File: src/rtl/etc_block_sequencer.sv
// ETC2 block sequencer: requests the 16 decoded pixels of a block one at a time
// in column-major order, buffers them, then streams them out in raster order.
//
// state | meaning
// IDLE  | ready for a new compressed block
// REQ   | one-cycle pixel request to the decoder
// WAIT  | waiting for the decoder response or the pixel timeout
// DRAIN | streaming the 16 buffered pixels downstream
module etc_block_sequencer #(
  parameter logic [7:0] PIX_TIMEOUT = 8'd255
) (
  input  logic        sclk,
  input  logic        rsrt,
  input  logic        blk_valid,
  output logic        blk_ready,
  input  logic [63:0] blk_data,
  input  logic        blk_flags,
  output logic [63:0] dec_block,
  output logic        dec_flags,
  output logic        dec_rtr,
  output logic [3:0]  dec_pixIdx,
  input  logic        dec_rts,
  input  logic [7:0]  dec_r,
  input  logic [7:0]  dec_g,
  input  logic [7:0]  dec_b,
  input  logic [7:0]  dec_a,
  output logic        out_valid,
  input  logic        out_ready,
  output logic [31:0] out_rgba,
  output logic [1:0]  out_x,
  output logic [1:0]  out_y,
  output logic        out_last,
  output logic        err
);

  localparam logic [1:0] S_IDLE  = 2'd0;
  localparam logic [1:0] S_REQ   = 2'd1;
  localparam logic [1:0] S_WAIT  = 2'd2;
  localparam logic [1:0] S_DRAIN = 2'd3;

  logic [1:0]  state;
  logic [3:0]  idx;
  logic [3:0]  k;
  logic [7:0]  wcnt;
  logic [31:0] pix_buf [16];
  logic        pix_done;
  logic        timed_out;

  // Combinational handshakes are gated by rsrt so they drop during the reset cycle itself.
  assign blk_ready  = (state == S_IDLE) && !rsrt;
  assign dec_rtr    = (state == S_REQ) && !rsrt;
  assign out_valid  = (state == S_DRAIN) && !rsrt;
  assign out_last   = out_valid && (k == 4'd15);
  assign dec_pixIdx = idx;

  assign timed_out = !dec_rts && (wcnt == PIX_TIMEOUT);
  assign pix_done  = (state == S_WAIT) && !rsrt && (dec_rts || timed_out);

  assign out_x    = k[1:0];
  assign out_y    = k[3:2];
  assign out_rgba = pix_buf[{k[1:0], k[3:2]}];

  always_ff @(posedge sclk) begin
    if (rsrt) begin
      state     <= S_IDLE;
      idx       <= 4'd0;
      k         <= 4'd0;
      wcnt      <= 8'd0;
      dec_block <= 64'd0;
      dec_flags <= 1'b0;
      err       <= 1'b0;
    end else begin
      case (state)
        S_IDLE: begin
          if (blk_valid) begin
            dec_block <= blk_data;
            dec_flags <= blk_flags;
            err       <= 1'b0;
            idx       <= 4'd0;
            state     <= S_REQ;
          end
        end
        S_REQ: begin
          wcnt  <= 8'd0;
          state <= S_WAIT;
        end
        S_WAIT: begin
          if (pix_done) begin
            if (timed_out) err <= 1'b1;
            if (idx == 4'd15) begin
              k     <= 4'd0;
              state <= S_DRAIN;
            end else begin
              idx   <= idx + 4'd1;
              state <= S_REQ;
            end
          end else begin
            wcnt <= wcnt + 8'd1;
          end
        end
        default: begin
          if (out_ready) begin
            k <= k + 4'd1;
            if (k == 4'd15) state <= S_IDLE;
          end
        end
      endcase
    end
  end

  // Pixel storage is fully written before it is ever read, so it carries no reset.
  always_ff @(posedge sclk) begin
    if (pix_done) pix_buf[idx] <= dec_rts ? {dec_a, dec_b, dec_g, dec_r} : 32'h0;
  end

endmodule
File: config.mk
export PLATFORM = ihp-sg13g2
export DESIGN_NAME = etc_block_sequencer
export DESIGN_NICKNAME = d
export VERILOG_FILES = /design/src/rtl/etc_block_sequencer.sv
export SDC_FILE = /design/constraint.sdc
export NUM_CORES = 1
export LEC_CHECK = 0
export BUFFER_PORTS_ARGS = -buffer_cell sg13g2_buf_2
export CAP_MARGIN = 5
export CORE_MARGIN = 25
export CORE_UTILIZATION = 35
export CTS_CLUSTER_SIZE = 6
export DETAILED_ROUTE_END_ITERATION = 8
export GPL_ROUTABILITY_DRIVEN = 1
export RECOVER_POWER = 25
export SYNTH_ARGS = -nofsm -noshare
export SYNTH_HDL_FRONTEND = slang
export SYNTH_SLANG_ARGS = --single-unit
File: constraint.sdc
create_clock -name sclk -period 1.5 [get_ports sclk]
set_input_delay 0.3 -clock sclk [delete_from_list [all_inputs] [get_ports sclk]]
set_output_delay 0.3 -clock sclk [all_outputs]
set_load 0.1 [all_outputs]
==> results of run 1 <==
==> sequential cells by signal, indices dropped and copies added, names as in the netlist, named ones only <==
register    cells
err             1
dec_pixIdx      4
dec_block      64
k               4
pix_buf       512
dec_flags       1
wcnt            8
state           2
==> cells in the final DEF, fill, tap and decap left out, drive strengths merged, types with 15 or more instances in the layout <==
cell and count:
buf 700, dfrbpq 600, tiehi 600, nand2 146, o21ai 15, mux4 160, and2 36, a21oi 81
nor3 22, mux2 516
==> power groups by stage <==
stage          clock (mW)  combinational, mW  sequential [mW]
5_1_grt              18.7               4.01             22.3
4_1_cts              18.1               3.83             22.3
2_1_floorplan           0               1.88             22.8
6_report             17.9               3.80             22.3
3_3_place_gp            0               3.77             22.4
3_5_place_dp            0               3.78             22.5
==> worst register-to-register path, stage by stage (launching register included) <==
cell and delay (ns):
dfrbpq_1 0.21, and4_1 0.19, a21oi_1 0.15, buf_1 0.17
nor3_2 0.10, buf_2 0.22, buf_4 0.22, mux2_1 0.19
==> layout make-up <==
type	count	area [sq um]
tie	600	4350
inverter	9	56.2
timing repair buffer	566	8330
sequential	600	29400
multi-input combinational	1047	18800
fill	7862	77600
clock buffer	134	5890
==> stage by stage <==
step / total power, mW / worst slack [ns] / cell area, sq um / std cells
2_1_floorplan: 24.7 / -0.272 / 55800 / 2481
3_3_place_gp: 26.2 / -0.0251 / 60200 / 2774
3_5_place_dp: 26.2 / -0.0428 / 60200 / 2774
4_1_cts: 44.2 / -0.338 / 66600 / 2927
5_1_grt: 45.1 / -0.391 / 66800 / 2956
6_report: 44.0 / -0.272 / 66800 / 2956
==> kinds of logic after synthesis <==
kind of cell	synth area share [%]
buffers and inverters	5.99
muxes	30.2
xor gates and xnor gates	0.0850
and+or+nand+nor	4.48
other	0.0142
DFF	57.4
AOI/OAI and AO/OA	1.91
==> timing repair <==
action / 4_1_cts / 5_1_grt
setup buffers: 19 / 32
endpoints found under the setup margin: 69 / 209
gates resized for setup: 54 / 29
pin swaps: 5 / 15
hold endpoints to repair: 0 / 0
==> worst max path at each step <==
stage / end / startpoint / depth (start not counted) / slack (ns)
floorplan: out_last / k[0]$_SDFFE_PP0P_ / 5 / -0.27
global placement: pix_buf[13][7]$_DFFE_PP_ / wcnt[3]$_SDFFE_PP0P_ / 7 / -0.03
global route: out_rgba[9] / flop / 6 / -0.39
CTS: out_rgba[16] / flop / 6 / -0.34
finish: out_rgba[9] / flop / 6 / -0.27
detailed placement: pix_buf[13][4]$_DFFE_PP_ / wcnt[5]$_SDFFE_PP0P_ / 7 / -0.04
==> layer usage <==
| metal | up-vias | track usage (%) | routed length, um |
|---|---|---|---|
| Metal1 | 8997 | - | - |
| Metal2 | 8069 | 17.7 | 57800 |
| Metal3 | 182 | 11.5 | 45500 |
| Metal4 | 0 | 0.0154 | 1520 |
| Metal5 | - | 0 | 0 |
==> summary.md, run 1 <==
| Metric | Value |
|---|---|
| Clock Tree Root | buf_16 |
| FMAX | 564 MHz |
| Minimum clock period | 1.77 ns |
| Die ar. | 187000 sq um |
| Largest net degree at the start of global routing | 17 |
| Final Max Slew Viols | 0 |
| Synth cell count leaders | dfrbpq_1, mux2_1, mux4_1, nand2_1, buf_1 |
| Layout Utilization | 46.3% |
| Vias in the first global route | 18900 |
| Routability cong. | 0.496 |
| Clk slew on worst S/H paths | 0.02 ns |
| GRT Residual Overflow | 0 |
| RSZ-0062 raised after global routing | true |
| Worst EP arrival | 1.47 ns |
| Yosys top cell by area | dfrbpq_1 |
| R2r worst-path depth | 7 |
| Net switching share of the total power | 17.6% |
| Die width | 433 um |
| Clock network power share | 40.7% |
| Cell variety after synth | 36 |
| Yosys warning count | 1 |
| Slew @ Worst Pin | 0.477 ns |
| Seq/Total Area, Yosys | 57.4% |
| DRC | 0 |
| Max_cap viols | 0 |
| Starting Density | 35.5% |
| Cells after synthesis | 1882 |
| Main synth FF type | dfrbpq_1 |
| H-tree levels | 4 |
| Io pins | 212 |
| Skew final | 0.0114 ns |
| Power share of the combinational group | 8.6% |
| TAP cells | 0 |
| Final worst slack | -0.272 ns |
| Reg2reg start | wcnt[7]$_SDFFE_PP0P_ |
| Wirelength per Cell | 35.5 um |
| Via/cell ratio | 5.83 |
| Cell chain of the critical path | buf_8 -> buf_16 -> buf_1 -> mux4_1 -> mux4_1 -> buf_16 |
| CTS Buf Count | 117 |
| P_sw | 7.74 mW |
| Int Power | 36.3 mW |
| Relative slew slack | 81.0% |
| Skew-Pair Late Insertion Delay | 0.35 ns |
| Worst Setup End Kind | output port |
| HPWL after DPL | 78.7 mm |
| Synth top area cells | dfrbpq_1, mux2_1, mux4_1 |
| Post-route ant nets | 0 |
| CTS tree | built |
| Hold Path Stages | 3 |
| Nets | 3043 |
| Crit path kind | flop to output port |
| Worst Hold Path EP | dec_block[59]$_SDFFE_PP0P_ |
| Final Hold Viols | 0 |
| Period utilization | 118% |
| Port bufs | 211 |
| Leakage power | 5420 nW |
| CP max FO | 8 |
| Critical hold path startpoint | blk_data[59] |
| Failing checks | max-fanout violations, negative setup slack |
| Final wirelength | 105 mm |
| Chip height | 433 um |
| # diodes | 0 |
| Initial antenna violation count | 0 |
| Power Density | 659 nW/um^2 |
| Buf/Inv on CP | 4 |
| Initial DRC count | 658 |
| Total track usage | 7.16% |
| CTS Hold Bufs | 0 |
| Area delta synth->final | 30.4% |
| Share of cells above drive strength 1 | 16.5% |
| Slowest CP cell | mux4_1 |
| First-pass DRT Iterations | 5 |
| R2r endpoint | pix_buf[2][16]$_DFFE_PP_ |
| Global-route wire length before repair | 154 mm |
| FF-to-FF setup slack | -0.08 ns |
| Most common cell in the netlist | dfrbpq_1 |
| CTS max path bufs | 3 |
| TNS Setup | -10.99 ns |
| Synth top area share | 57.4% |
| Final setup violation count | 189 |
| Clk sinks | 600 |
| Run status | finished, violations left |
| Sequential Power Share | 50.6% |
| Setup crit start kind | flop |
| WHS | 0.124 ns |
| VDD IR max | 0.0245 V |
| Row count | 100 |
| Crit path max-delay family | multiplexers |
| Synthesis-stage register bit count | 600 |
| Class of the worst hold path | primary input to flop |
| Via count | 17200 |
| Core area | 144000 sq um |
| Syn Area/Cell | 27.2 sq um |
| Pins over their fanout limit | 1 |
| Worst EP required | 1.20 ns |
| Largest stage delay on the critical path | 0.29 ns |
| Post-synth design cell area | 51200 sq um |
(Power assumes the default switching activity.)
==> run 2, diff against run 1 <==
CORE_UTILIZATION = 45   (was 35)
REMOVE_ABC_BUFFERS = 1   (was default)
==> run 2 against run 1 <==
Effect of this change: count of clock-buffer cells in the layout is 5 lower; the run still ends with max-fanout violations, negative setup slack unresolved; clock skew decreased by 0.0049 ns; register-to-register slack lost 0.07 ns.
==> summary.md, run 2 (synthesized netlist as in run 1, its figures left out) <==
| Metric | Value |
|---|---|
| Pins over their fanout limit | 1 |
| Failing checks | max-fanout violations, negative setup slack |
| Wire length on Metal4 | 937 um |
| Largest stage delay on the critical path | 0.27 ns |
| Slowest CP cell | mux4_1 |
| Io pins | 212 |
| Die width | 387 um |
| Wirelength per Cell | 34.1 um |
| Final Max Slew Viols | 0 |
| HPWL after DPL | 75.5 mm |
| Leakage power | 3410 nW |
| Crit-path most repeated cell | buf_8 |
| TNS Setup | -21.22 ns |
| Core area | 112000 sq um |
| Largest reg by FF count | pix_buf |
| Relative slew slack | 80.4% |
| Share of cells above drive strength 1 | 17.9% |
| Class of the worst hold path | primary input to flop |
| Period utilization | 119% |
| Final cell count without fillers | 2988 |
| Via/cell ratio | 5.79 |
| Die ar. | 150000 sq um |
| TAP cells | 0 |
| Slew @ Worst Pin | 0.492 ns |
| Worst EP arrival | 1.48 ns |
| Global-route wire length before repair | 151 mm |
| GRT Residual Overflow | 0 |
| CTS Buf Count | 117 |
| Cell chain of the critical path | buf_8 -> buf_8 -> buf_8 -> mux4_1 -> mux4_1 -> buf_16 |
| Clock Tree Root | buf_16 |
| Layout fillers | 5275 |
| Initial antenna violation count | 0 |
| FF/Latch Area | 29400 sq um |
| Power Density | 656 nW/um^2 |
| Post-route ant nets | 0 |
| Starting Density | 45.7% |
| Biggest registers after layout | pix_buf (512), dec_block (64), wcnt (8) |
| CP max FO | 8 |
| CTS max path bufs | 3 |
| Port bufs | 211 |
| R2r worst-path depth | 14 |
| H-tree levels | 4 |
| Post-Place Cells | 2793 |
| Largest register FFs | 512 |
| DRC | 0 |
| Clk sinks | 600 |
| CTS tree | built |
| Routability cong. | 0.587 |
| Minimum clock period | 1.78 ns |
| Clk slew on worst S/H paths | 0.02 ns |
| RSZ-0062 raised after global routing | true |
| Nets | 3080 |
| Final worst slack | -0.279 ns |
| Skew-Pair Late Insertion Delay | 0.34 ns |
| Setup crit start kind | flop |
| Skew final | 0.00648 ns |
| CTS Hold Bufs | 0 |
| VDD IR max | 0.0121 V |
| First-pass DRT Iterations | 5 |
| Layout Utilization | 59.7% |
| Chip height | 387 um |
| Worst EP required | 1.20 ns |
| FMAX | 562 MHz |
| Row count | 88 |
| Via count | 17300 |
| Hold Path Stages | 3 |
| Uppermost layer routed | Metal4 |
| Initial DRC count | 643 |
| Vias in the first global route | 19300 |
| Worst Setup End Kind | output port |
| Total track usage | 8.80% |
| Largest net degree at the start of global routing | 17 |
| Final wirelength | 102 mm |
| Final Hold Viols | 0 |
| Max_cap viols | 0 |
| Final setup violation count | 418 |
| DRT Metal2 WL | 51.6 mm |
| Commonest non-fill, non-tap cell in the layout | tiehi |
| # diodes | 0 |
| Area of the multi-input gates | 18800 sq um |
| Metal3 wire length | 49.4 mm |
| Area delta synth->final | 30.6% |
| Run status | finished, violations left |
| Most frequent cells in the layout | tiehi, dfrbpq_1, mux2_1 |
| Crit path kind | flop to output port |
## run 2: worst paths after layout
path,from,endpoint,slack (ns)
min,blk_data[54],dec_block[54]$_SDFFE_PP0P_,0.13
max,flop,out_rgba[1],-0.28
min reg2reg,dec_block[40]$_SDFFE_PP0P_,dec_block[40]$_SDFFE_PP0P_,0.30
max reg2reg,state[1]$_SDFFE_PP0P_,dec_pixIdx[0]$_SDFFE_PP0P_,-0.15
## run 2: through the flow
step	setup slack [ns]	power, mW	area (sq um)	hold slack [ns]
after global routing	-0.392	44.9	66900	0.0771
after detailed placement	-0.0566	26.2	60100	0.290
after floorplan	-3.46	24.7	52600	0.270
after global placement	-0.0351	26.2	60100	0.287
final	-0.279	43.9	66900	0.129
after CTS	-0.342	44.1	66700	0.0742
## run 2: timing repair
| item | CTS | global route |
|---|---|---|
| gates resized for setup | 58 | 41 |
| setup endpoints to repair | 66 | 234 |
| pin swaps | 3 | 12 |
| setup buffers | 28 | 39 |
## run 2: critical path, delay by kind of cell, from the launching register on
kind / cells / cell delay [ns]
buf+inv: 4 / 0.42
mux: 2 / 0.51
flops: 1 / 0.20
## run 2: report_power, final
group | total [mW] | switching (mW) | internal, mW
registers | 22.3 | 0.130 | 22.2
logic | 3.80 | 2.15 | 1.64
clock network | 17.8 | 5.36 | 12.4
total | 43.9 | 7.64 | 36.3
## run 2: metal layers
layer | GRT usage, % | vias to the layer above
Metal5 | 0 | -
Metal2 | 19.9 | 8067
Metal1 | - | 9060
Metal3 | 15.6 | 186
Metal4 | 0.0365 | 0
## run 2: area by class of cell
class                   instances  share of cell area [%]
repair buffers                603                    12.6
tie cells                     600                    6.51
flip-flops and latches        600                    43.9
multi-input cells            1047                    28.1
inverters                       9                  0.0895
clock buffers                 129                    8.74
==> run 3, diff against run 2 <==
BUFFER_PORTS_ARGS = -buffer_cell sg13g2_buf_1   (was -buffer_cell sg13g2_buf_2)
CORE_UTILIZATION = 55   (was 45)
PLACE_DENSITY = 0.77   (was default)
==> run 3 against run 2 <==
Effect of this change: the run still ends with max-fanout violations, negative setup slack unresolved; via count fell by 1.3%; critical path depth did not move; largest cell class unchanged; hold slack got worse by 0.0098 ns; register-to-register slack improved by 0.06 ns; critical endpoint is now out_rgba[15]; flip-flop and latch count did not move; highest routed layer is now Metal5; count of clock-buffer cells in the layout did not move; clock skew rose by 0.0061 ns; largest power group unchanged; first-iteration DRC count rose by 5.9%.
==> summary.md, run 3 (synthesized netlist as in run 1, its figures left out) <==
| Metric | Value |
|---|---|
| Run status | finished, violations left |
| Failing checks | max-fanout violations, negative setup slack |
| Cell chain of the critical path | buf_2 -> buf_16 -> buf_2 -> mux4_1 -> mux4_1 -> buf_8 |
| Skew-Pair Late Insertion Delay | 0.35 ns |
| Wire length on Metal4 | 927 um |
| Share of cells above drive strength 1 | 12.9% |
| Global-route wire length before repair | 149 mm |
| Worst Hold Path EP | dec_block[30]$_SDFFE_PP0P_ |
| Relative slew slack | 80.9% |
| Leakage power | 2270 nW |
| Io pins | 212 |
| Levels on crit path | 6 |
| Via/cell ratio | 5.85 |
| Die ar. | 126000 sq um |
| First-pass DRT Iterations | 5 |
| Total track usage | 10.2% |
| Clk slew on worst S/H paths | 0.02 ns |
| Crit path kind | flop to output port |
| Hold Path Stages | 3 |
| Via count | 17100 |
| Skew final | 0.0126 ns |
| Chip height | 355 um |
| Placed instance area | 58900 sq um |
| Clk sinks | 600 |
| CTS tree | built |
| Crit path max-delay family | multiplexers |
| Cell area after layout | 65300 sq um |
| Wirelength per Cell | 34.0 um |
| Final wirelength | 99.4 mm |
| Max_cap viols | 0 |
| Largest stage delay on the critical path | 0.25 ns |
| Post-route ant nets | 0 |
| FF-to-FF setup slack | -0.09 ns |
| Initial DRC count | 681 |
| Class of the worst hold path | primary input to flop |
| Nets | 3016 |
| HPWL after DPL | 73.6 mm |
| Final Hold Viols | 0 |
| Minimum clock period | 1.75 ns |
| Final Max Slew Viols | 0 |
| Worst EP arrival | 1.45 ns |
| DRC | 0 |
| Setup crit start kind | flop |
| Routability cong. | 0.608 |
| Power Density | 665 nW/um^2 |
| Vias in the first global route | 19200 |
| Biggest registers after layout | pix_buf (512), dec_block (64), wcnt (8) |
| Slew @ Worst Pin | 0.479 ns |
| H-tree levels | 4 |
| Slowest CP cell | mux4_1 |
| Most frequent cells in the layout | tiehi, dfrbpq_1, mux2_1 |
| Largest register FFs | 512 |
| Worst EP required | 1.20 ns |
| Commonest non-fill, non-tap cell in the layout | tiehi |
| Worst Setup End Kind | output port |
| WHS | 0.119 ns |
| Final worst slack | -0.253 ns |
| Initial antenna violation count | 0 |
| Period utilization | 117% |
| Largest reg by FF count | pix_buf |
| R2r worst-path depth | 7 |
| R2r endpoint | pix_buf[5][26]$_DFFE_PP_ |
| Final setup violation count | 278 |
| Clock Tree Root | buf_16 |
| CTS max path bufs | 3 |
| Buf/Inv on CP | 4 |
| GRT Residual Overflow | 0 |
| Reg2reg start | wcnt[3]$_SDFFE_PP0P_ |
| Uppermost layer routed | Metal5 |
| Critical hold path startpoint | blk_data[30] |
| Die width | 355 um |
| CTS Buf Count | 117 |
| DRT Metal2 WL | 50.5 mm |
| # diodes | 0 |
| TAP cells | 0 |
| Port bufs | 211 |
| RSZ-0062 raised after global routing | true |
| Core area | 92200 sq um |
| VDD IR max | 0.0261 V |
| Row count | 80 |
| FMAX | 571 MHz |
| Starting Density | 55.6% |
| Largest net degree at the start of global routing | 17 |
| Area delta synth->final | 27.4% |
| Metal3 wire length | 47.6 mm |
| Pins over their fanout limit | 1 |
| CP max FO | 7 |
[run 3: cell types whose count changed in the layout (fill, tap and decap cells not counted), sizes merged]
cell,previous run,this run
buf,732,668
[run 3: worst max-delay path by stage]
stage	start	endpoint
2_1_floorplan	flop	out_rgba[10]
5_1_grt	flop	out_rgba[20]
3_5_place_dp	dec_rts	pix_buf[0][28]$_DFFE_PP_
4_1_cts	flop	out_rgba[20]
6_report	flop	out_rgba[15]
3_3_place_gp	dec_rts	pix_buf[8][28]$_DFFE_PP_
[run 3: routing by layer]
| layer | global-route usage, % | up-vias |
|---|---|---|
| Metal5 | 0.134 | - |
| Metal4 | 0.0399 | 6 |
| Metal3 | 17.7 | 185 |
| Metal2 | 23.3 | 7974 |
| Metal1 | - | 8930 |
[run 3: worst reg2reg max path, stage delays in order, from the launching register on]
cell and delay, ns:
dfrbpq_1 0.20, and4_2 0.22, a21oi_1 0.17, buf_1 0.20
nor3_1 0.20, buf_8 0.15, buf_4 0.15, mux2_1 0.18
[run 3: what timing repair did]
item / in CTS / in global routing
hold buffers: 0 / 0
setup buffers: 14 / 10
pin swaps: 0 / 2
resized for setup: 43 / 22
endpoints found under the setup margin: 35 / 119
gates cloned: 0 / 0
[run 3: cell type report]
class	instances	area [sq um]
Multi-Input combinational cell	1047	18700
Tie cell	600	4350
Fill cell	3561	26900
Clock buffer	129	5850
Timing Repair Buffer	539	6890
Sequential cell	600	29400
Inverter	9	54.4
[run 3: stage by stage]
step                      power, mW  setup WS, ns  instances  TNS (ns)  util (%)
after global routing           44.3        -0.345       2924    -47.74      70.8
after detailed placement       25.7       -0.0705       2773    -0.704      63.9
final                          43.4        -0.253       2924    -13.65      70.8
after floorplan                24.7         -3.46       2256   -450.68         -
after CTS                      43.4        -0.326       2915     -8.55      70.9
after global placement         25.7       -0.0720       2773    -0.663      63.9
[run 3: where the power goes]
group / switching, mW / internal (mW) / total (mW)
clock network: 5.35 / 12.4 / 17.8
registers: 0.135 / 22.2 / 22.3
logic: 2.09 / 1.20 / 3.29
